This design was run with modified .lib files in place of the original ASAP7 PDK's. Gate delays, capacitances and power were changed (see the excerpt below), so these are not the results of the original ASAP7. The PDK's .lef, .gds and wire RC files are unchanged.

<file path="src/rtl/uart_rx.sv">
// rtl/uart_rx.sv - 8N1 UART receiver with mid-bit sampling, glitch/framing checks and a one-byte holding register
module uart_rx #(
    parameter int CLK_HZ = 50000000,
    parameter int BAUD   = 115200
) (
    input  logic       clk,
    input  logic       rst,
    input  logic       rx_i,
    output logic [7:0] rx_data,
    output logic       rx_valid,
    input  logic       rx_ready,
    output logic       busy,
    output logic       frame_err,
    output logic       overrun
);

    localparam int CPB  = CLK_HZ / BAUD;
    localparam int HALF = CPB / 2;
    localparam int CW   = $clog2(CPB);
    localparam logic [CW-1:0] CNT_HALF = CW'(HALF - 1);
    localparam logic [CW-1:0] CNT_BIT  = CW'(CPB - 1);

    if (CPB < 4) begin : g_cpb_check
        $error("uart_rx: CLK_HZ/BAUD must be at least 4");
    end

    typedef enum logic [2:0] {IDLE, START, DATA, STOP, BRK} state_t;

    state_t        state, state_n;
    logic [CW-1:0] cnt, cnt_n;
    logic [2:0]    idx, idx_n;
    logic [7:0]    shift, shift_n;
    logic          done, done_n, ferr_n;
    logic          sync1, s;

    // Both stages preset to 1 so reset never looks like a start edge
    always_ff @(posedge clk or posedge rst) begin
        if (rst) begin
            sync1 <= 1'b1;
            s     <= 1'b1;
        end else begin
            sync1 <= rx_i;
            s     <= sync1;
        end
    end

    always_ff @(posedge clk or posedge rst) begin
        if (rst) begin
            state     <= IDLE;
            cnt       <= '0;
            idx       <= '0;
            shift     <= '0;
            done      <= 1'b0;
            frame_err <= 1'b0;
        end else begin
            state     <= state_n;
            cnt       <= cnt_n;
            idx       <= idx_n;
            shift     <= shift_n;
            done      <= done_n;
            frame_err <= ferr_n;
        end
    end

    always_comb begin
        state_n = state;
        cnt_n   = cnt + 1'b1;
        idx_n   = idx;
        shift_n = shift;
        done_n  = 1'b0;
        ferr_n  = 1'b0;
        case (state)
            IDLE: begin
                cnt_n = '0;
                if (!s) state_n = START;
            end
            START: begin
                if (cnt == CNT_HALF) begin
                    cnt_n   = '0;
                    idx_n   = '0;
                    state_n = s ? IDLE : DATA;
                end
            end
            DATA: begin
                if (cnt == CNT_BIT) begin
                    cnt_n   = '0;
                    shift_n = {s, shift[7:1]};
                    idx_n   = idx + 3'd1;
                    if (idx == 3'd7) state_n = STOP;
                end
            end
            STOP: begin
                if (cnt == CNT_BIT) begin
                    cnt_n = '0;
                    if (s) begin
                        done_n  = 1'b1;
                        state_n = IDLE;
                    end else begin
                        ferr_n  = 1'b1;
                        state_n = BRK;
                    end
                end
            end
            BRK: begin
                // A held-low line must return high before another start is accepted
                cnt_n = '0;
                if (s) state_n = IDLE;
            end
            default: state_n = IDLE;
        endcase
    end

    always_ff @(posedge clk or posedge rst) begin
        if (rst) begin
            rx_data  <= '0;
            rx_valid <= 1'b0;
            overrun  <= 1'b0;
        end else begin
            overrun <= 1'b0;
            if (done) begin
                if (!rx_valid || rx_ready) begin
                    rx_data  <= shift;
                    rx_valid <= 1'b1;
                end else begin
                    overrun <= 1'b1;
                end
            end else if (rx_valid && rx_ready) begin
                rx_valid <= 1'b0;
            end
        end
    end

    assign busy = (state != IDLE);

endmodule

</file>
<file path="config.mk">
export PLATFORM = asap7
export DESIGN_NAME = uart_rx
export DESIGN_NICKNAME = d
export VERILOG_FILES = /design/src/rtl/uart_rx.sv
export SDC_FILE = /design/constraint.sdc
export NUM_CORES = 1
export LEC_CHECK = 0
export BUFFER_PORTS_ARGS = -buffer_cell BUFx4_ASAP7_75t_R
export CAP_MARGIN = 0
export CELL_PAD_IN_SITES_DETAIL_PLACEMENT = 0
export CELL_PAD_IN_SITES_GLOBAL_PLACEMENT = 1
export CORE_ASPECT_RATIO = 1.75
export CORE_MARGIN = 2
export CORE_UTILIZATION = 32
export CORNER = WC
export CTS_BUF_LIST = BUFx4_ASAP7_75t_R BUFx8_ASAP7_75t_R
export DETAILED_ROUTE_END_ITERATION = 10
export PLACE_DENSITY_LB_ADDON = 0.1
export SYNTH_ARGS = -nofsm -noshare
export SYNTH_HDL_FRONTEND = slang
export SYNTH_SLANG_ARGS = --single-unit
export WC_NLDM_LIB_FILES = /design/modified/asap7sc7p5t_AO_RVT_SS_nldm_211120.lib /design/modified/asap7sc7p5t_INVBUF_RVT_SS_nldm_220122.lib /design/modified/asap7sc7p5t_OA_RVT_SS_nldm_211120.lib /design/modified/asap7sc7p5t_SIMPLE_RVT_SS_nldm_211120.lib /design/modified/asap7sc7p5t_SEQ_RVT_SS_nldm_220123.lib
</file>
<file path="constraint.sdc">
# times in ps, capacitances in fF
create_clock -name clk -period 560 [get_ports clk]
set_clock_uncertainty 20 [all_clocks]
set_input_delay 84 -clock clk [delete_from_list [all_inputs] [get_ports clk]]
set_output_delay 84 -clock clk [all_outputs]
set_load 0.5 [all_outputs]
</file>
<file path="asap7_excerpts/config.mk">
# Excerpt of asap7/config.mk
# The design's config.mk overrides what is set with ?=.
export DONT_USE_CELLS          = *x1p*_ASAP7* *xp*_ASAP7*
export DONT_USE_CELLS          += SDF* ICG*
export IO_PLACER_H             ?= M4
export IO_PLACER_V             ?= M5
export PLACE_DENSITY ?= 0.60
export MIN_ROUTING_LAYER       ?= M2
export MIN_CLK_ROUTING_LAYER   ?= M4
export MAX_ROUTING_LAYER       ?= M7
</file>
<file path="asap7_excerpts/tech.lef">
# Excerpt of asap7/lef/asap7_tech_1x_201209.lef
LAYER M1
  TYPE ROUTING ;
  DIRECTION VERTICAL ;
  PITCH 0.036 ;
  WIDTH 0.018 ;
END M1
LAYER M2
  TYPE ROUTING ;
  DIRECTION HORIZONTAL ;
  WIDTH 0.018 ;
  PITCH 0.045 0.036 ;
END M2
LAYER M3
  TYPE ROUTING ;
  DIRECTION VERTICAL ;
  PITCH 0.036 ;
  WIDTH 0.018 ;
END M3
LAYER M4
  TYPE ROUTING ;
  DIRECTION HORIZONTAL ;
  PITCH 0.048 ;
  WIDTH 0.024 ;
END M4
LAYER M5
  TYPE ROUTING ;
  DIRECTION VERTICAL ;
  PITCH 0.048 ;
  WIDTH 0.024 ;
END M5
LAYER M6
  TYPE ROUTING ;
  DIRECTION HORIZONTAL ;
  PITCH 0.064 ;
  WIDTH 0.032 ;
END M6
LAYER M7
  TYPE ROUTING ;
  DIRECTION VERTICAL ;
  PITCH 0.064 ;
  WIDTH 0.032 ;
  TYPE ROUTING ;
  DIRECTION VERTICAL ;
END M7
# Excerpt of asap7/lef/asap7sc7p5t_28_R_1x_220121a.lef
SITE asap7sc7p5t
  CLASS CORE ;
  SIZE 0.054 BY 0.270 ;
END asap7sc7p5t
</file>
<file path="asap7_excerpts/setRC.tcl">
# Excerpt of asap7/setRC.tcl
# Resistance in kohm and capacitance in fF, per um of wire. Final timing uses extracted values instead.
set_layer_rc -layer M2 -resistance 4.62311E-02 -capacitance 1.84542E-01
set_layer_rc -layer M3 -resistance 3.63251E-02 -capacitance 1.53955E-01
set_layer_rc -layer M4 -resistance 2.03083E-02 -capacitance 1.89434E-01
set_layer_rc -layer M5 -resistance 1.93005E-02 -capacitance 1.71593E-01
set_layer_rc -layer M6 -resistance 1.18619E-02 -capacitance 1.76146E-01
set_layer_rc -layer M7 -resistance 1.25311E-02 -capacitance 1.47030E-01
set_wire_rc -signal -resistance 3.23151E-02 -capacitance 1.73323E-01
set_wire_rc -clock -resistance 5.13971E-02 -capacitance 1.44549E-01
</file>
<file path="asap7_excerpts/modified/cells.lib">
/* modified .lib: these are not the original PDK's values */
/* An excerpt, not the whole library; the values are the modified ones that the flow read. It holds,
   for a selection of cell families, the type with the most instances after synthesis (run 1). Some
   cells of the worst setup path after layout (run 1) are included. Some of that path's arcs have
   their delay table, with only the index points near the path's slews and loads. Of an arc's
   conditions, only those that set its delay on the path are kept. Further tables are examples, with
   their first few index points only. Units and nominal conditions, the same in each file, are given
   once. Everything else is left out. */
/* /design/modified/asap7sc7p5t_AO_RVT_SS_nldm_211120.lib (modified) */
library (asap7sc7p5t_AO_RVT_SS_nldm_211120) {
  delay_model : table_lookup;
  capacitive_load_unit (1,ff);
  leakage_power_unit : "1pW";
  time_unit : "1ps";
  voltage_unit : "1V";
  nom_voltage : 0.63;
  lu_table_template (delay_template_7x7_x1) {
    variable_1 : input_net_transition;
    variable_2 : total_output_net_capacitance;
  }
  cell (AO21x2_ASAP7_75t_R) {
    area : 0.10206;
    pin (Y) {
      direction : output;
      function : "(A1 * A2) + (B)";
      timing () {
        related_pin : "B";
        timing_sense : positive_unate;
        timing_type : combinational;
        when : "(!A1 * A2)";
        cell_rise (delay_template_7x7_x1) {
          index_1 ("40, 80");
          index_2 ("1.44, 2.88, 5.76");
          values ( \
            "62.4597, 71.8969, 89.3631", \
            "79.5118, 89.2948, 106.893" \
          );
        }
      }
    }
    pin (A1) {
      direction : input;
      capacitance : 0.453159;
      rise_capacitance : 0.453159;
      fall_capacitance : 0.447061;
    }
    pin (A2) {
      direction : input;
      capacitance : 0.466124;
      rise_capacitance : 0.466124;
      fall_capacitance : 0.466032;
    }
    pin (B) {
      direction : input;
      capacitance : 0.466653;
      rise_capacitance : 0.46335;
      fall_capacitance : 0.466653;
    }
  }
  cell (AOI21x1_ASAP7_75t_R) {
    area : 0.11664;
    leakage_power () {
      value : 2441.84;
    }
    pin (Y) {
      direction : output;
      function : "(!A1 * !B) + (!A2 * !B)";
    }
    pin (A1) {
      direction : input;
      capacitance : 0.905916;
      rise_capacitance : 0.898313;
      fall_capacitance : 0.905916;
    }
    pin (A2) {
      direction : input;
      capacitance : 0.77911;
      rise_capacitance : 0.77911;
      fall_capacitance : 0.777131;
    }
    pin (B) {
      direction : input;
      capacitance : 0.938388;
      rise_capacitance : 0.938388;
      fall_capacitance : 0.936531;
    }
  }
}
/* /design/modified/asap7sc7p5t_INVBUF_RVT_SS_nldm_220122.lib (modified) */
library (asap7sc7p5t_INVBUF_RVT_SS_nldm_211120) {
  lu_table_template (delay_template_7x7_x1) {
    variable_1 : input_net_transition;
    variable_2 : total_output_net_capacitance;
  }
  power_lut_template (power_template_7x7_x1) {
    variable_1 : input_transition_time;
    variable_2 : total_output_net_capacitance;
  }
  cell (BUFx2_ASAP7_75t_R) {
    area : 0.0729;
    leakage_power () {
      value : 2677.98;
    }
    pin (Y) {
      direction : output;
      function : "A";
      timing () {
        related_pin : "A";
        timing_sense : positive_unate;
        timing_type : combinational;
        cell_rise (delay_template_7x7_x1) {
          index_1 ("5, 10, 20");
          index_2 ("1.44, 2.88");
          values ( \
            "39.5395, 48.1218", \
            "42.6128, 51.2335", \
            "48.4331, 56.976" \
          );
        }
      }
      internal_power () {
        related_pin : "A";
        rise_power (power_template_7x7_x1) {
          index_1 ("5, 10, 20");
          index_2 ("1.44, 2.88");
          values ( \
            "0.0821604, 0.0859026", \
            "0.0810246, 0.0846414", \
            "0.0785256, 0.0815904" \
          );
        }
      }
    }
    pin (A) {
      direction : input;
      capacitance : 0.5065;
      rise_capacitance : 0.5065;
      fall_capacitance : 0.506375;
    }
  }
  cell (INVx1_ASAP7_75t_R) {
    area : 0.04374;
    leakage_power () {
      value : 1124.38;
    }
    pin (Y) {
      direction : output;
      function : "!A";
      internal_power () {
        related_pin : "A";
        rise_power (power_template_7x7_x1) {
          index_1 ("5, 10");
          index_2 ("0.72, 1.44, 2.88");
          values ( \
            "0.0786203, 0.079834, 0.0806968", \
            "0.0763728, 0.0781028, 0.0791198" \
          );
        }
      }
    }
    pin (A) {
      direction : input;
      capacitance : 0.538252;
      rise_capacitance : 0.538252;
      fall_capacitance : 0.537644;
    }
  }
  cell (INVx2_ASAP7_75t_R) {
    area : 0.05832;
    pin (Y) {
      direction : output;
      function : "!A";
      timing () {
        related_pin : "A";
        timing_sense : negative_unate;
        timing_type : combinational;
        cell_rise (delay_template_7x7_x1) {
          index_1 ("20, 40, 80, 160");
          index_2 ("1.44, 2.88");
          values ( \
            "19.1919, 25.787", \
            "25.4081, 34.6371", \
            "33.5656, 46.3516", \
            "43.9364, 61.3383" \
          );
        }
      }
    }
    pin (A) {
      direction : input;
      capacitance : 1.0317;
      rise_capacitance : 1.0317;
      fall_capacitance : 1.03011;
    }
  }
}
/* /design/modified/asap7sc7p5t_OA_RVT_SS_nldm_211120.lib (modified) */
library (asap7sc7p5t_OA_RVT_SS_nldm_211120) {
  lu_table_template (delay_template_7x7_x1) {
    variable_1 : input_net_transition;
    variable_2 : total_output_net_capacitance;
  }
  cell (OA21x2_ASAP7_75t_R) {
    area : 0.10206;
    leakage_power () {
      value : 3444.04;
    }
    pin (Y) {
      direction : output;
      function : "(A1 * B) + (A2 * B)";
      timing () {
        related_pin : "A1";
        timing_sense : positive_unate;
        timing_type : combinational;
        cell_rise (delay_template_7x7_x1) {
          index_1 ("5, 10");
          index_2 ("1.44, 2.88");
          values ( \
            "33.821, 40.3194", \
            "35.5358, 42.0432" \
          );
        }
      }
    }
    pin (A1) {
      direction : input;
      capacitance : 0.420664;
      rise_capacitance : 0.416831;
      fall_capacitance : 0.420664;
    }
    pin (A2) {
      direction : input;
      capacitance : 0.445198;
      rise_capacitance : 0.445198;
      fall_capacitance : 0.444559;
    }
    pin (B) {
      direction : input;
      capacitance : 0.435919;
      rise_capacitance : 0.435919;
      fall_capacitance : 0.430949;
    }
  }
}
/* /design/modified/asap7sc7p5t_SIMPLE_RVT_SS_nldm_211120.lib (modified) */
library (asap7sc7p5t_SIMPLE_RVT_SS_nldm_211120) {
  lu_table_template (delay_template_7x7_x1) {
    variable_1 : input_net_transition;
    variable_2 : total_output_net_capacitance;
  }
  cell (AND2x4_ASAP7_75t_R) {
    area : 0.1458;
    pin (Y) {
      direction : output;
      function : "(A * B)";
      timing () {
        related_pin : "A";
        timing_sense : positive_unate;
        timing_type : combinational;
        cell_rise (delay_template_7x7_x1) {
          index_1 ("20, 40, 80, 160");
          index_2 ("2.88, 5.76, 11.52");
          values ( \
            "56.5281, 66.6306, 84.5824", \
            "65.1861, 75.2933, 93.0794", \
            "78.3142, 88.7461, 106.943", \
            "96.7959, 107.725, 126.386" \
          );
        }
      }
    }
    pin (A) {
      direction : input;
      capacitance : 0.809891;
      rise_capacitance : 0.809891;
      fall_capacitance : 0.793276;
    }
    pin (B) {
      direction : input;
      capacitance : 0.777642;
      rise_capacitance : 0.777184;
      fall_capacitance : 0.777642;
    }
  }
  cell (AND3x1_ASAP7_75t_R) {
    area : 0.08748;
    leakage_power () {
      value : 1447.49;
    }
    pin (Y) {
      direction : output;
      function : "(A * B * C)";
    }
    pin (A) {
      direction : input;
      capacitance : 0.466368;
      rise_capacitance : 0.464989;
      fall_capacitance : 0.466368;
    }
    pin (B) {
      direction : input;
      capacitance : 0.434463;
      rise_capacitance : 0.434463;
      fall_capacitance : 0.426686;
    }
    pin (C) {
      direction : input;
      capacitance : 0.433792;
      rise_capacitance : 0.433792;
      fall_capacitance : 0.424512;
    }
  }
  cell (AND5x2_ASAP7_75t_R) {
    area : 0.2916;
    pin (Y) {
      direction : output;
      function : "(A * B * C * D * E)";
      timing () {
        related_pin : "A";
        timing_sense : positive_unate;
        timing_type : combinational;
        cell_rise (delay_template_7x7_x1) {
          index_1 ("20, 40, 80");
          index_2 ("5.76, 11.52");
          values ( \
            "116.531, 153.738", \
            "126.494, 163.666", \
            "143.419, 180.644" \
          );
        }
      }
    }
    pin (A) {
      direction : input;
      capacitance : 0.791192;
      rise_capacitance : 0.788995;
      fall_capacitance : 0.791192;
    }
    pin (B) {
      direction : input;
      capacitance : 0.752338;
      rise_capacitance : 0.752338;
      fall_capacitance : 0.726093;
    }
    pin (C) {
      direction : input;
      capacitance : 0.775468;
      rise_capacitance : 0.775468;
      fall_capacitance : 0.748683;
    }
    pin (D) {
      direction : input;
      capacitance : 0.749687;
      rise_capacitance : 0.749687;
      fall_capacitance : 0.716686;
    }
    pin (E) {
      direction : input;
      capacitance : 0.73786;
      rise_capacitance : 0.73786;
      fall_capacitance : 0.705666;
    }
  }
  cell (NAND2x1_ASAP7_75t_R) {
    area : 0.08748;
    leakage_power () {
      value : 948.507;
    }
    pin (Y) {
      direction : output;
      function : "(!A) + (!B)";
      timing () {
        related_pin : "A";
        timing_sense : negative_unate;
        timing_type : combinational;
        cell_rise (delay_template_7x7_x1) {
          index_1 ("5, 10");
          index_2 ("0.72, 1.44, 2.88");
          values ( \
            "20.2289, 26.6432, 39.2016", \
            "22.4509, 28.9203, 41.5308" \
          );
        }
      }
    }
    pin (A) {
      direction : input;
      capacitance : 0.795413;
      rise_capacitance : 0.795413;
      fall_capacitance : 0.767481;
    }
    pin (B) {
      direction : input;
      capacitance : 0.795022;
      rise_capacitance : 0.794943;
      fall_capacitance : 0.795022;
    }
  }
  cell (NOR2x1_ASAP7_75t_R) {
    area : 0.08748;
    leakage_power () {
      value : 1271.38;
    }
    pin (Y) {
      direction : output;
      function : "(!A * !B)";
      timing () {
        related_pin : "A";
        timing_sense : negative_unate;
        timing_type : combinational;
        cell_rise (delay_template_7x7_x1) {
          index_1 ("5, 10");
          index_2 ("0.72, 1.44");
          values ( \
            "18.5465, 24.7311", \
            "20.7171, 26.9477" \
          );
        }
      }
    }
    pin (A) {
      direction : input;
      capacitance : 0.864989;
      rise_capacitance : 0.840045;
      fall_capacitance : 0.864989;
    }
    pin (B) {
      direction : input;
      capacitance : 0.879202;
      rise_capacitance : 0.879202;
      fall_capacitance : 0.877617;
    }
  }
  cell (OR3x1_ASAP7_75t_R) {
    area : 0.08748;
    leakage_power () {
      value : 1249.81;
    }
    pin (Y) {
      direction : output;
      function : "(A) + (B) + (C)";
      timing () {
        related_pin : "A";
        timing_sense : positive_unate;
        timing_type : combinational;
        cell_rise (delay_template_7x7_x1) {
          index_1 ("5, 10, 20");
          index_2 ("0.72, 1.44, 2.88");
          values ( \
            "19.0583, 23.8864, 33.1382", \
            "20.786, 25.6379, 34.9332", \
            "24.2316, 29.0578, 38.2475" \
          );
        }
      }
    }
    pin (A) {
      direction : input;
      capacitance : 0.538195;
      rise_capacitance : 0.538195;
      fall_capacitance : 0.53747;
    }
    pin (B) {
      direction : input;
      capacitance : 0.500685;
      rise_capacitance : 0.494223;
      fall_capacitance : 0.500685;
    }
    pin (C) {
      direction : input;
      capacitance : 0.501196;
      rise_capacitance : 0.49244;
      fall_capacitance : 0.501196;
    }
  }
  cell (TIEHIx1_ASAP7_75t_R) {
    area : 0.04374;
    leakage_power () {
      value : 1.64764;
    }
    pin (H) {
      direction : output;
      function : "1";
    }
  }
  cell (XOR2x2_ASAP7_75t_R) {
    area : 0.16038;
    leakage_power () {
      value : 5266.45;
    }
    pin (Y) {
      direction : output;
      function : "(A * !B) + (!A * B)";
      timing () {
        related_pin : "A";
        timing_sense : positive_unate;
        timing_type : combinational;
        when : "!B";
        cell_rise (delay_template_7x7_x1) {
          index_1 ("5, 10");
          index_2 ("1.44, 2.88");
          values ( \
            "33.6925, 39.92", \
            "35.1781, 41.3923" \
          );
        }
      }
    }
    pin (A) {
      direction : input;
      capacitance : 0.737112;
      rise_capacitance : 0.681651;
      fall_capacitance : 0.737112;
    }
    pin (B) {
      direction : input;
      capacitance : 0.784006;
      rise_capacitance : 0.784006;
      fall_capacitance : 0.777042;
    }
  }
}
/* /design/modified/asap7sc7p5t_SEQ_RVT_SS_nldm_220123.lib (modified) */
library (asap7sc7p5t_SEQ_RVT_SS_nldm_220123) {
  lu_table_template (delay_template_7x7) {
    variable_1 : input_net_transition;
    variable_2 : total_output_net_capacitance;
  }
  power_lut_template (passive_power_template_7x1) {
    variable_1 : input_transition_time;
  }
  cell (DFFASRHQNx1_ASAP7_75t_R) {
    area : 0.37908;
    leakage_power () {
      value : 5846.41;
    }
    pin (QN) {
      direction : output;
      function : "IQN";
      timing () {
        related_pin : "CLK";
        timing_sense : non_unate;
        timing_type : rising_edge;
        cell_fall (delay_template_7x7) {
          index_1 ("40, 80, 160");
          index_2 ("0.72, 1.44, 2.88, 5.76");
          values ( \
            "94.64, 104.177, 118.674, 139.616", \
            "105.876, 115.45, 129.948, 150.911", \
            "121.87, 131.428, 145.921, 166.887" \
          );
        }
      }
    }
    pin (CLK) {
      direction : input;
      capacitance : 0.420963;
      rise_capacitance : 0.420963;
      fall_capacitance : 0.420394;
      internal_power () {
        when : "(!D * !RESETN * !SETN * !QN)";
        rise_power (passive_power_template_7x1) {
          index_1 ("5, 10");
          values ( \
            "0.129483, 0.128525" \
          );
        }
      }
    }
    pin (D) {
      direction : input;
      capacitance : 0.511977;
      rise_capacitance : 0.511977;
      fall_capacitance : 0.506042;
    }
    pin (RESETN) {
      direction : input;
      capacitance : 0.682904;
      rise_capacitance : 0.682904;
      fall_capacitance : 0.680034;
    }
    pin (SETN) {
      direction : input;
      capacitance : 0.995618;
      rise_capacitance : 0.995618;
      fall_capacitance : 0.995123;
    }
    ff (IQN,IQNN) {
      clear : "!SETN";
      clocked_on : "CLK";
      next_state : "!D";
      preset : "!RESETN";
    }
  }
}
</file>
The following results are with the modified .lib, not the original.
* Word-level counts from Yosys, hierarchy flattened
Index checks and enable logic that the tools add are counted.
Storage, ports and cells: logic and storage cells 67, register bits 37, input bits 4, output and inout port bits 12
Operators by class: add/sub/neg operators 2, muxes and demuxes 26, equality and inequality tests 14, reduce and logical (&&, ||, !) cells 14
Operator list (number):
- 2-to-1 mux 3 bit | 9
- case mux 9 bit (3 select lines) | 1
- 2-to-1 mux 9 bit | 2
- case mux 3 bit (5 select lines) | 1
- inequality test 2 bit, second input constant | 6
- 2-to-1 mux 1 bit | 11
- adder 9 x 1 -> 9 bit, second input constant | 1
- == test 9 x 8 -> 1 bit, second input constant | 1
- == test 9 bit, second input constant | 1
- == test 3 x 2 -> 1 bit, second input constant | 2
- == test 3 bit, second input constant | 2
- case mux 3 bit (2 select lines) | 1
- AND reduction 2 bit | 3
- AND reduction 6 bit | 1
- nonzero test 2 bit | 2
- OR reduction 2 bit | 2
- adder 3 x 1 -> 3 bit, second input constant | 1
- == test 3 x 1 -> 1 bit, second input constant | 1
- logical NOT 3 bit | 1
- AND reduction 3 bit | 1
- nonzero test 3 bit | 1
- 2-to-1 mux 2 bit | 1
- inequality test 2 x 1 -> 1 bit, second input constant | 1
- logical AND 1 bit | 1
- other kinds (2) | 2

* Logic depth before layout (Yosys ltp)
Gate-level depths: netlist (run 1).
depth after elaboration 4, gate-level depth with buffers 7, mapped depth without buffers 5

* Worst setup path after synthesis (run 1)
No wires, ideal clock.
kind flip-flop to flip-flop, from register cnt[4], to register idx[2], data required time 503.8 ps, buffers on the path 1, period minus slack after synthesis 613.1 ps, arrival time 557.0 ps, cell stages (with the launch flop) 7, setup slack -53.1 ps, library setup time 36.2 ps, path through DFFASRHQNx1 NOR2x1 AND5x2 AND4x2 AO22x1 AO32x1 BUFx2
On the way: word-level cells in the longest chain between the ends 3, elaborated cells on any way between the ends 5, those cells by class eq/ne: 4; reduce/logical: 1
RTL lines:
- start: declaration | line 30 | logic [CW-1:0] cnt, cnt_n;
- start signal: assignment | line 57 | cnt <= cnt_n;
- == test 9 bit or == test 9 x 8 -> 1 bit (tied branches) | line 85, 78
- inequality test 2 bit (no line)
- AND reduction 3 bit (no line) (*)
- end signal: assignment | line 58 | idx <= idx_n;
- end: declaration | line 31 | logic [2:0] idx, idx_n;
Every way passes the cells marked *; elsewhere a longest branch is shown, timed or not. A chain may end at the register's enable or synchronous reset.

* Worst setup path in the final report (run 1)
from register cnt[0], to register state[2]
On the way: word-level cells in the longest chain between the ends 3, elaborated cells on any way between the ends 6, those cells by class eq/ne: 5; reduce/logical: 1
RTL lines:
- == test 9 bit or == test 9 x 8 -> 1 bit (tied branches) | line 85, 93, 78
- inequality test 2 bit (no line)
- AND reduction 6 bit (no line) (*)
- end signal: assignment | line 56 | state <= state_n;
- end: declaration | line 29 | state_t state, state_n;
Marks and branches as above.

* The excerpt's cells in the synthesized netlist (run 1)
Instances and area:
- DFFASRHQNx1 | number 37, area of all instances 14.026 um2
- INVx1 | number 29, area of all instances 1.268 um2
- BUFx2 | number 17, area of all instances 1.239 um2
- AND3x1 | number 13, area of all instances 1.137 um2
- NAND2x1 | number 12, area of all instances 1.050 um2
- AOI21x1 | number 10, area of all instances 1.166 um2
- OA21x2 | number 9, area of all instances 0.919 um2
- OR3x1 | number 6, area of all instances 0.525 um2
- XOR2x2 | number 4, area of all instances 0.642 um2
- NOR2x1 | number 3, area of all instances 0.262 um2
- AND5x2 | number 2, area of all instances 0.583 um2
- AND2x4 | number 1, area of all instances 0.146 um2
- AO21x2 | number 1, area of all instances 0.102 um2
- TIEHIx1 | number 1, area of all instances 0.044 um2
- other types (13) | number 39, area of all instances 4.287 um2
- total | number 184, area of all instances 27.396 um2

* Cell delays on the worst setup path of the routed design (run 1)
Extracted parasitics: loads include the wires, and delays are computed at the effective capacitance, not at the whole load.
Launch: kind flip-flop to flip-flop, clock arrival at the launching flip-flop 140.1 ps
Arc by arc:
- DFFASRHQNx1 | arc CLK->QN, edge in and out rise->fall, wire delay to the input 0.0 ps, slew at the input 58.7 ps, load capacitance 1.70 fF, cell delay 112.0 ps
- INVx2 | arc A->Y, edge in and out fall->rise, wire delay to the input 0.1 ps, slew at the input 48.7 ps, load capacitance 1.34 fF, cell delay 26.4 ps
- AND5x2 | arc E->Y, edge in and out rise->rise, wire delay to the input 0.2 ps, slew at the input 30.7 ps, load capacitance 3.48 fF, cell delay 128.2 ps
- AND2x4 | arc A->Y, edge in and out rise->rise, wire delay to the input 0.2 ps, slew at the input 72.3 ps, load capacitance 5.69 fF, cell delay 85.6 ps
- AND5x2 | arc A->Y, edge in and out rise->rise, wire delay to the input 0.8 ps, slew at the input 53.6 ps, load capacitance 1.34 fF, cell delay 103.7 ps
- AO21x2 | arc B->Y, edge in and out rise->rise, wire delay to the input 0.1 ps, slew at the input 45.1 ps, load capacitance 0.67 fF, cell delay 59.5 ps
End of the path: arrival time 656.9 ps, data required time 650.8 ps, setup slack -6.2 ps

The following results are with the modified .lib, not the original.
==> results of run 1 <==
==> layer usage <==
metal / part of all wire (%) / GRT usage [%] / routed length (µm)
M7: 0 / 0 / 0
M3: 59 / 8.823 / 303
M6: 0 / 0 / 0
M4: 4.3 / 1.316 / 22
M5: 2.5 / 1.424 / 13
M2: 34 / 6.210 / 172
==> worst reg2reg max path, delay by kind of cell (launching register included) <==
kind / cells / stage delay, ps
AOI/OAI and AO/OA: 1 / 60
buffers and inverters: 1 / 27
DFF: 1 / 112
and+or+nand+nor: 3 / 319
==> registers in the layout (all words and copies together), names as in the netlist <==
register and count:
cnt 9, rx_data 8, shift 8, idx 3
state 3, done 1, frame_err 1, overrun 1
rx_valid 1, s 1, sync1 1
==> cell usage after synthesis <==
| cell | count |
|---|---|
| AOI21x1 | 10 |
| XNOR2x2 | 3 |
| DFFASRHQNx1 | 37 |
| OA21x2 | 9 |
| NAND2x1 | 12 |
| AO32x1 | 3 |
| OAI21x1 | 8 |
| INVx1 | 29 |
| XOR2x2 | 4 |
| AND5x1 | 1 |
| OR3x1 | 6 |
| AND2x4 | 1 |
| OR2x2 | 2 |
| TIEHIx1 | 1 |
| NOR2x1 | 3 |
| AND2x2 | 10 |
| OR5x2 | 1 |
| AND4x1 | 2 |
| AO21x2 | 1 |
| AND3x1 | 13 |
| AND4x2 | 2 |
| BUFx2 | 17 |
| OA211x2 | 2 |
| NAND3x1 | 1 |
| AND5x2 | 2 |
| AO21x1 | 3 |
| AO22x1 | 1 |
==> worst paths after layout <==
kind / startpoint / depth (start not counted) / to
hold reg to reg: sync1 / 1 / s
setup reg to reg: cnt[0] / 5 / state[2]
min in group asynchronous: rst / 3 / cnt[1]
hold / removal: rx_ready / 4 / overrun
setup / recovery: cnt[0] / 5 / state[2]
max in group asynchronous: rst / 4 / shift[7]
==> final cells by class <==
type | instances | area, µm²
Inverter | 29 | 1.312
Tap cell | 88 | 2.566
Timing Repair Buffer | 44 | 3.732
Tie cell | 37 | 1.618
Multi-Input combinational cell | 101 | 11.15
Clock buffer | 6 | 0.6853
Sequential cell | 37 | 14.03
Clock inverter | 2 | 0.1604
Fill cell | 461 | 46.86
==> logic make-up (layout without fill, tap and decap cells) <==
kind of cell	count (synthesis)	count (layout)	share of synthesized area, %
XOR/XNOR	7	7	4.098
other	1	37	0.1597
buffers and inverters	46	81	9.154
AND/OR/NAND/NOR	56	56	20.44
flip-flops	37	37	51.20
AO/OA/AOI/OAI	37	38	14.95
==> stage by stage <==
stage	hold slack [ps]	util [%]	instance area (µm²)	setup WS, ps
2_1_floorplan	44.77	-	28.99	-53.14
3_3_place_gp	54.59	40.75	33.46	-17.98
3_5_place_dp	53.74	40.75	33.46	-18.71
4_1_cts	16.65	42.99	35.30	-10.78
5_1_grt	14.75	42.93	35.25	-22.57
6_report	21.13	42.93	35.25	-6.190
==> power groups by stage <==
stage                     combinational [µW]  clock, µW  sequential, µW
after global routing                    4.54       35.8            21.8
after detailed placement                3.82          0            22.5
final                                   4.15       32.4            21.7
after global placement                  3.81          0            22.5
after CTS                               4.16       33.6            21.8
after floorplan                         2.80          0            22.5
==> repair_timing <==
action                                  4_1_cts  5_1_grt
endpoints found under the hold margin        19        0
endpoints found under the setup margin       20       16
pin swaps                                     9        3
resized for setup                             9        2
gates cloned                                  1        0
hold buffers                                  5        0
setup buffers                                 2        3
==> metrics.md, run 1 <==
| Metric | Value |
|---|---|
| Switch share | `41.18%` |
| Count of final hold-check violations | `0` |
| Number of iterations in the first detailed-routing pass | `3` |
| Routability congestion estimate | `between 0.5 and 0.6` |
| Gr ovfl total | `0` |
| Worst EP required | `651 ps` |
| Areal power density over the cells | `about 1700 mW/mm²` |
| Number of library cell types mapped by synthesis | `27` |
| Internal power consumption | `33.73 µW` |
| Run status | `complete, but fails checks` |
| Data arrival time of the critical path | `roughly 660 ps` |
| Number of max-capacitance violations reported | `0` |
| Ratio of final minimum period to clock period | `101.1%` |
| GRT Overall Usage | `roughly 3.7%` |
| Clock insertion delay at the later pin of the skew report | `approximately 140 ps` |
| Slowest CP cell | `AND5x2` |
| Mapped Cells | `184` |
| Crit path buffers/inverters | `1` |
| Top area cells in the synthesized netlist | `DFFASRHQNx1 51%, INVx1 4.6%, BUFx2 4.5%` |
| CORE AREA | `82.11 µm²` |
| Ratio of cells with drive above 1 in the final layout | `between 30% and 40%` |
| Num CTS Buffers | `5` |
| Routed WL | `roughly 510 µm` |
| Normalized max-slew margin | `between 40 and 50%` |
| Cell with the most instances on the worst path | `AND5x2` |
| Clock period minus worst slack | `around 570 ps` |
| Floorplan die height | `~16 µm` |
| DP Cell Count | `roughly 330` |
| DRC violations left | `0` |
| Maximum achievable frequency | `~1.8 GHz` |
| Mean area per synthesized cell | `roughly 0.15 µm²` |
| Slack of the worst reg-to-reg path | `-6 ps` |
| Worst Max-Slew Pin Slew | `roughly 170 ps` |
| Synthesized flop and latch total | `37` |
| Post-synthesis instance area | `27.40 µm²` |
| Sequential power share | `37.3%` |
| Effective utilization at floorplan | `between 30 and 40%` |
| Final std cells w/o fill | `approximately 340` |
| Most frequent cells in the layout | `37 x DFFASRHQNx1, 37 x TIEHIx1, 26 x INVx1, 25 x BUFx2, 20 x BUFx4` |
| Post-synthesis cell type with the largest combined area | `DFFASRHQNx1` |
| Critical path peak fanout | `7` |
| Detailed router's first-iteration violation count | `23` |
| Cell type group with the largest total delay on the critical path | `simple AND/OR/NAND/NOR gates` |
| Total number of nets in the final design | `around 260` |
| Top-Level Pins | `16` |
| TritonCTS clock tree | `done` |
| Detailed-route via count | `1755` |
| Critical-path cell list | `INVx2 > AND5x2 > AND2x4 > AND5x2 > AO21x2` |
| Clock network fraction of total power | `a little under three fifths` |
| Antenna Nets Post-Route | `0` |
| Power dissipated by switching net loads | `roughly 24 µW` |
| Root Buffer Master | `BUFx4` |
| Post-route total power | `about 60 µW` |
| Dpl hpwl | `387.6 µm` |
| Highest cell delay on the worst timing path | `about 130 ps` |
| Violations in the final reports | `negative setup slack` |
| Vias in the first global route | `around 1700` |
| Total number of H-tree levels | `2` |
| Number of sinks driven by the clock tree | `37` |
| Antenna diode instance count | `0` |
| Category of the critical setup timing path | `flop to flop` |
| Setup TNS | `-6.190 ps` |
| Clock Pin Slew Worst Setup and Hold Paths | `roughly 60 ps` |
| Number of buffers inserted by port buffering | `15` |
| Crit end category | `flop` |
| Maximum number of pins on one net before global-route repair | `20` |
| Critical Path Start Type | `flop` |
| Wire length of the first global-routing pass | `836 µm` |
| Die outline area | `around 180 µm²` |
| Die Span X | `~11 µm` |
| Post-DR vias/cell | `around 5` |
| Count of endpoints failing setup in the final report | `1` |
| RSZ-0062 raised after global routing | `yes` |
| Post-synthesis to final-layout area growth | `28.68%` |
| Final Worst Setup Slack | `-6.190 ps` |
| Total number of yosys warnings | `1` |
| Part of the Yosys area used for sequential elements | `between 50 and 60%` |
| Share of Yosys cell area claimed by the top area cell type | `between 50% and 60%` |
| Min-delay worst type | `primary input to flop` |
| WL per Instance | `roughly 1.5 µm` |
| Row cnt | `44` |
| VDD IR max | `slightly above 0.8 mV` |
| Deepest clock path buffer count | `2` |
| Number of pins with negative max-slew slack in the final report | `0` |
| Combinational group share of total power | `about 7%` |
| Leak Pwr | `0.5711 µW` |
No activity file was read; power rests on OpenSTA's default activity.
==> run 2: changes to the inputs <==
--- a/config.mk
+++ b/config.mk
@@ -5,6 +5,7 @@
 export SDC_FILE = /design/constraint.sdc
 export NUM_CORES = 1
 export LEC_CHECK = 0
+export ABC_AREA = 1
 export BUFFER_PORTS_ARGS = -buffer_cell BUFx4_ASAP7_75t_R
 export CAP_MARGIN = 0
 export CELL_PAD_IN_SITES_DETAIL_PLACEMENT = 0
The following results are with the modified .lib, not the original.
==> run 2 against run 1 <==
  * The flow now finishes without violations
  * Routed wire length decreased by 2.5%
  * Critical endpoint is now cnt[8]
  * Highest routed layer unchanged
  * Final area rose by 3.2%
  * Register-to-register slack gained 36 ps
==> metrics.md, run 2 <==
| Metric | Value |
|---|---|
| Normalized max-slew margin | `a little over a quarter` |
| Clock insertion delay at the later pin of the skew report | `137 ps` |
| DRC violations left | `0` |
| Antenna diode instance count | `0` |
| Areal power density over the cells | `approximately 1700 mW/mm²` |
| Detailed-route via count | `1753` |
| DP Cell Count | `357` |
| Crit end category | `flop` |
| Share of Yosys cell area claimed by the top area cell type | `a little under half` |
| Mapped Cells | `roughly 220` |
| Root Buffer Master | `BUFx4` |
| GRT Overall Usage | `about 3.5%` |
| Vias in the first global route | `between 1500 and 2000` |
| Maximum number of pins on one net before global-route repair | `25` |
| Slack of the worst reg-to-reg path | `roughly 30 ps` |
| Run status | `finished clean` |
| Detailed router's first-iteration violation count | `19` |
| Number of buffers inserted by port buffering | `15` |
| Finished Cell Area | `between 30 and 40 µm²` |
| Critical Path Start Type | `flop` |
| Count of endpoints failing setup in the final report | `0` |
| Number of max-capacitance violations reported | `0` |
| Number of pins with negative max-slew slack in the final report | `0` |
| Category of the critical setup timing path | `flop to flop` |
| Area of the multi-input gates | `roughly 13 µm²` |
| Setup slack after placement | `~51 ps` |
| Worst Max-Slew Pin Slew | `233.4 ps` |
| Area occupied by registers | `14.03 µm²` |
| Part of the Yosys area used for sequential elements | `a little under half` |
| Filler Cell Count | `489` |
| Maximum achievable frequency | `between 1.5 and 2 GHz` |
| Critical path peak fanout | `8` |
| Worst EP required | `643 ps` |
| Cell area after placement | `~35 µm²` |
| Top area cells in the synthesized netlist | `DFFASRHQNx1 47%, OAI21x1 14%, INVx1 7.0%` |
| Number of sinks driven by the clock tree | `37` |
| Post-DR vias/cell | `approximately 4.7` |
| Gr ovfl total | `0` |
| Clock Pin Slew Worst Setup and Hold Paths | `between 50 and 60 ps` |
| Mean area per synthesized cell | `0.1374 µm²` |
| Async S/R FF share, synth | `between 90% and 100%` |
| Wl on M2 | `149 µm` |
| Die Span X | `between 10 and 15 µm` |
| Min-delay worst type | `primary input to asynchronous set/reset pin` |
| Top_reg_cell synth | `DFFASRHQNx1` |
| Final Worst Setup Slack | `roughly 30 ps` |
| Top cell types by occurrence after synthesis | `48 x INVx1, 37 x DFFASRHQNx1, 35 x OAI21x1` |
| Post-synthesis instance area | `between 20 and 30 µm²` |
| M4 Routed Length | `roughly 23 µm` |
| Total number of nets in the final design | `about 280` |
| Data arrival time of the critical path | `slightly above 600 ps` |
| Most frequent cells in the layout | `46 x INVx1, 37 x DFFASRHQNx1, 37 x TIEHIx1, 35 x OAI21x1, 24 x NAND2x1` |
| Biggest register | `cnt` |
| Floorplan die height | `approximately 17 µm` |
| Largest registers | `cnt: 9 flops, rx_data: 8 flops, shift: 8 flops` |
| Deepest clock path buffer count | `2` |
| Dpl hpwl | `402.4 µm` |
| Count of final hold-check violations | `0` |
| Num CTS Buffers | `5` |
| Die outline area | `between 150 and 200 µm²` |
| Synthesized flop and latch total | `37` |
| TritonCTS clock tree | `done` |
| Row cnt | `46` |
| Antenna Nets Post-Route | `0` |
| Wire length of the first global-routing pass | `~800 µm` |
| Ratio of final minimum period to clock period | `between 90% and 100%` |
| Clock period minus worst slack | `about 530 ps` |
| Routed WL | `around 500 µm` |
| Top-Level Pins | `16` |
| WL per Instance | `between 1 and 1.5 µm` |
| CORE AREA | `between 80 and 90 µm²` |
| Final std cells w/o fill | `~370` |
| Post-synthesis to final-layout area growth | `21.47%` |
| Ratio of cells with drive above 1 in the final layout | `between 10% and 20%` |
| Post-synthesis cell type with the largest combined area | `DFFASRHQNx1` |
| Total number of H-tree levels | `2` |
| Max FFs per register | `9` |
| Routability congestion estimate | `around 0.52` |
| Effective utilization at floorplan | `around a third` |
| Number of iterations in the first detailed-routing pass | `4` |
| Dominant cell by count in the synthesized netlist | `INVx1` |
| Total number of yosys warnings | `1` |
| Number of library cell types mapped by synthesis | `25` |
| RSZ-0062 raised after global routing | `no` |
| Setup TNS | `0 ps` |
| Total length of routed M3 wires | `~310 µm` |
| Leak Pwr | `around 0.54 µW` |
| Most common library cell in the layout ignoring fill and taps | `INVx1` |
| VDD IR max | `roughly 0.70 mV` |
-- run 2: cell count changes after synthesis, moves of 9 or more --
cell | before | now
AND2x2 | 10 | 1
AND3x1 | 13 | 2
AOI21x1 | 10 | 0
BUFx2 | 17 | 0
INVx1 | 29 | 48
NAND2x1 | 12 | 24
NOR2x1 | 3 | 20
OA21x2 | 9 | 0
OAI21x1 | 8 | 35
-- run 2: critical path, stage by stage (launching register included) --
cell and delay (ps):
DFFASRHQNx1 101, BUFx2 75, INVx3 22, OR3x1 52
INVx1 32, OAI21x1 41, OAI21x1 54, NOR2x1 66
NOR2x1 31
-- run 2: logic make-up after synthesis --
kind of cell | Yosys count | share of synthesized area [%]
other cells | 1 | 0.1461
flops | 37 | 46.84
simple gates | 70 | 22.05
xor+xnor | 6 | 3.213
compound gates | 46 | 16.85
buf+inv | 58 | 10.91
-- run 2: repair_timing --
action,CTS,global route
hold endpoints to repair,14,1
hold buffers,3,1
setup endpoints to repair,1,1
setup buffers,1,1
gates resized for setup,0,1
-- run 2: routing by layer --
metal / up-vias / part of all wire (%) / GRT usage (%)
M6: 0 / 0 / 0
M5: 0 / 3.2 / 1.397
M7: - / 0 / 0
M1: 740 / - / -
M2: 955 / 30 / 5.491
M4: 13 / 4.6 / 1.357
M3: 45 / 62 / 8.379
-- run 2: path summary, 6_finish.rpt --
| kind | start | end | depth (start not counted) |
|---|---|---|---|
| worst max-delay path | state[2] | cnt[8] | 8 |
| worst min-delay path | rst | idx[1] | 3 |
| worst max register to register | state[2] | cnt[8] | 8 |
| min in group clk | rx_i | sync1 | 3 |
| max in group asynchronous | rst | state[1] | 4 |
| worst min register to register | sync1 | s | 1 |
-- run 2: cell type report --
class,instances,area share [%]
multi-input combinational,122,34.71
sequential,37,38.56
clock buffer,7,2.164
inverter,52,6.573
clock inverter,1,0.2004
tie,37,4.449
timing repair buffer,23,5.972
tap,92,7.375
-- run 2: power by group --
group          switching [µW]  internal (µW)
sequential              0.215           24.1
clock                    19.6           12.3
combinational            2.85          0.638
total                    22.7           37.1
-- run 2: through the flow --
| step | util (%) | total power (µW) | hold WS (ps) |
|---|---|---|---|
| after floorplan | - | 28.13 | 44.77 |
| final | 40.48 | 60.30 | 31.94 |
| after CTS | 40.28 | 62.10 | 4.325 |
| after global routing | 40.48 | 64.80 | 22.04 |
| after detailed placement | 39.00 | 28.95 | 54.21 |
| after global placement | 39.00 | 28.96 | 53.99 |
==> run 3: changes to the inputs <==
--- a/config.mk
+++ b/config.mk
@@ -10,7 +10,7 @@
 export CAP_MARGIN = 0
 export CELL_PAD_IN_SITES_DETAIL_PLACEMENT = 0
 export CELL_PAD_IN_SITES_GLOBAL_PLACEMENT = 1
-export CORE_ASPECT_RATIO = 1.75
+export CORE_ASPECT_RATIO = 1.5
 export CORE_MARGIN = 2
 export CORE_UTILIZATION = 32
 export CORNER = WC
The following results are with the modified .lib, not the original.
==> run 3 against run 2 <==
  * Flip-flop and latch count unchanged
  * Maximum frequency increased by 1.0%
  * First-iteration DRC count increased by 11%
  * Non-clock buffer count decreased by 1
  * Routed wire length decreased by 4.4%
  * Critical endpoint is now busy
  * Largest cell class unchanged
  * Register-to-register slack improved by 6 ps
  * Final area decreased by 0.40%
  * Utilization decreased by 0.62 points
  * Cell count decreased by 1.9%
==> metrics.md, run 3 (same netlist as run 2, synthesis figures left out) <==
| Metric | Value |
|---|---|
| Run status | `finished clean` |
| Number of pins with negative max-slew slack in the final report | `0` |
| Highest cell delay on the worst timing path | `112 ps` |
| Top-Level Pins | `16` |
| Category of the critical setup timing path | `flop to output port` |
| M4 Routed Length | `23 µm` |
| Detailed-route via count | `roughly 1700` |
| Most common library cell in the layout ignoring fill and taps | `INVx1` |
| Num CTS Buffers | `5` |
| Post-route total power | `61.40 µW` |
| WL per Instance | `1.308 µm` |
| Maximum number of pins on one net before global-route repair | `24` |
| Wire length of the first global-routing pass | `~810 µm` |
| Biggest register | `cnt` |
| Area occupied by registers | `14.03 µm²` |
| Sequential power share | `39.8%` |
| CORE AREA | `just over 90 µm²` |
| Min-delay worst type | `primary input to flop` |
| Internal power consumption | `about 38 µW` |
| Post-synthesis to final-layout area growth | `20.98%` |
| Combinational group share of total power | `under 10%` |
| Largest registers | `cnt: 9 flops, rx_data: 8 flops, shift: 8 flops` |
| VDD IR max | `a little under 0.6 mV` |
| Root Buffer Master | `BUFx4` |
| Post-DR vias/cell | `~4.8` |
| Cell type group with the largest total delay on the critical path | `flip-flops` |
| Antenna Nets Post-Route | `0` |
| Number of sinks driven by the clock tree | `37` |
| Switch share | `about 37%` |
| Worst EP required | `approximately 460 ps` |
| Clock Pin Slew Worst Setup and Hold Paths | `around 53 ps` |
| Normalized max-slew margin | `a little over a quarter` |
| Area of the multi-input gates | `12.63 µm²` |
| Final Worst Setup Slack | `35.41 ps` |
| Die outline area | `188.5 µm²` |
| Routability congestion estimate | `0.5196` |
| Maximum achievable frequency | `~1.9 GHz` |
| Total number of H-tree levels | `2` |
| Slowest CP cell | `DFFASRHQNx1` |
| Critical path peak fanout | `3` |
| Deepest clock path buffer count | `2` |
| Filler Cell Count | `around 490` |
| Gr ovfl total | `0` |
| Setup TNS | `0 ps` |
| DP Cell Count | `around 350` |
| Vias in the first global route | `approximately 1700` |
| Clock network fraction of total power | `between 50% and 60%` |
| Leak Pwr | `around 0.54 µW` |
| Total number of nets in the final design | `approximately 280` |
| Crit end category | `output port` |
| Detailed router's first-iteration violation count | `21` |
| Most frequent cells in the layout | `47 x INVx1, 37 x DFFASRHQNx1, 37 x TIEHIx1, 35 x OAI21x1, 24 x NAND2x1` |
| Clock period minus worst slack | `524.6 ps` |
| Wl on M2 | `165 µm` |
| Number of max-capacitance violations reported | `0` |
| Number of iterations in the first detailed-routing pass | `3` |
| Critical Path Start Type | `flop` |
| Setup slack after placement | `49.95 ps` |
| Areal power density over the cells | `1695 mW/mm²` |
| Max FFs per register | `9` |
| DRC violations left | `0` |
| Cell with the most instances on the worst path | `NAND2x1` |
| Ratio of final minimum period to clock period | `93.68%` |
| Total length of routed M3 wires | `approximately 270 µm` |
| Floorplan die height | `15.85 µm` |
| Ratio of cells with drive above 1 in the final layout | `a little under a fifth` |
| RSZ-0062 raised after global routing | `no` |
| Die Span X | `11.90 µm` |
| Power dissipated by switching net loads | `roughly 23 µW` |
| Clock insertion delay at the later pin of the skew report | `about 140 ps` |
| Count of final hold-check violations | `0` |
| Worst Max-Slew Pin Slew | `approximately 230 ps` |
| GRT Overall Usage | `3.460%` |
| Antenna diode instance count | `0` |
| Final std cells w/o fill | `about 360` |
| Number of buffers inserted by port buffering | `15` |
| Final Util | `between 30% and 40%` |
| TritonCTS clock tree | `done` |
| Row cnt | `43` |
| Crit path buffers/inverters | `2` |
| Data arrival time of the critical path | `roughly 420 ps` |
| Critical-path cell list | `NAND2x1 > INVx1 > NAND2x1 > BUFx4` |
| Dpl hpwl | `~370 µm` |
| Cells resized by post-CTS repair | `0` |
| Count of endpoints failing setup in the final report | `0` |
| Effective utilization at floorplan | `approximately a third` |
| Routed WL | `476 µm` |
==> run 3: changes by cell type in the layout (fill, tap and decap cells not counted), sizes merged <==
| cell | delta |
|---|---|
| BUF | -1 |
==> run 3: worst min-delay path, stage by stage <==
cell and delay (ps):
BUFx4 44, INVx1 21, AND3x1 48
==> run 3: power by group through the flow <==
stage / registers [µW] / logic (µW) / clock network [µW]
6_report: 24.4 / 3.81 / 33.1
5_1_grt: 24.5 / 4.22 / 36.9
4_1_cts: 24.5 / 3.83 / 34.9
3_5_place_dp: 25.3 / 3.64 / 0
3_3_place_gp: 25.3 / 3.64 / 0
2_1_floorplan: 25.3 / 2.85 / 0
==> run 3: area by class of cell <==
class / instances / area share, %
Clock inverter: 1 / 0.1610
Tap cell: 86 / 6.922
Timing Repair Buffer: 22 / 5.956
Inverter: 52 / 6.559
Clock buffer: 7 / 2.374
Multi-Input combinational cell: 122 / 34.85
Tie cell: 37 / 4.467
Sequential cell: 37 / 38.71
==> run 3: metal layers <==
metal / vias to the layer above / part of all wire (%) / track usage, %
M1: 738 / - / -
M2: 954 / 35 / 6.181
M3: 35 / 56 / 7.591
M4: 13 / 4.8 / 1.385
M5: 0 / 4.2 / 1.624
M6: 0 / 0 / 0
M7: - / 0 / 0
==> run 3: worst paths after layout <==
kind | slack, ps | startpoint | cells past startpoint | endpoint
worst max-delay path | 35 | state[0] | 4 | busy
worst min-delay path | 10 | rx_ready | 3 | overrun
worst max register to register | 36 | state[2] | 8 | cnt[7]
worst min register to register | 54 | sync1 | 1 | s
max in group asynchronous | 294 | rst | 4 | idx[2]
min in group asynchronous | 34 | rst | 3 | cnt[0]
==> run 3: repair_timing <==
| item | in CTS | in global routing |
|---|---|---|
| setup buffers | 1 | 1 |
| endpoints found under the setup margin | 1 | 1 |
| pin swaps | 0 | 0 |
| endpoints found under the hold margin | 13 | 0 |
| hold buffers | 3 | 0 |
==> run 3: per-stage QoR <==
step / hold WS [ps] / cell area (µm²)
floorplan: 44.77 / 31.52
global placement: 55.86 / 34.88
detailed placement: 55.32 / 34.88
CTS: 4.591 / 36.09
global route: 4.155 / 36.23
finish: 10.16 / 36.23
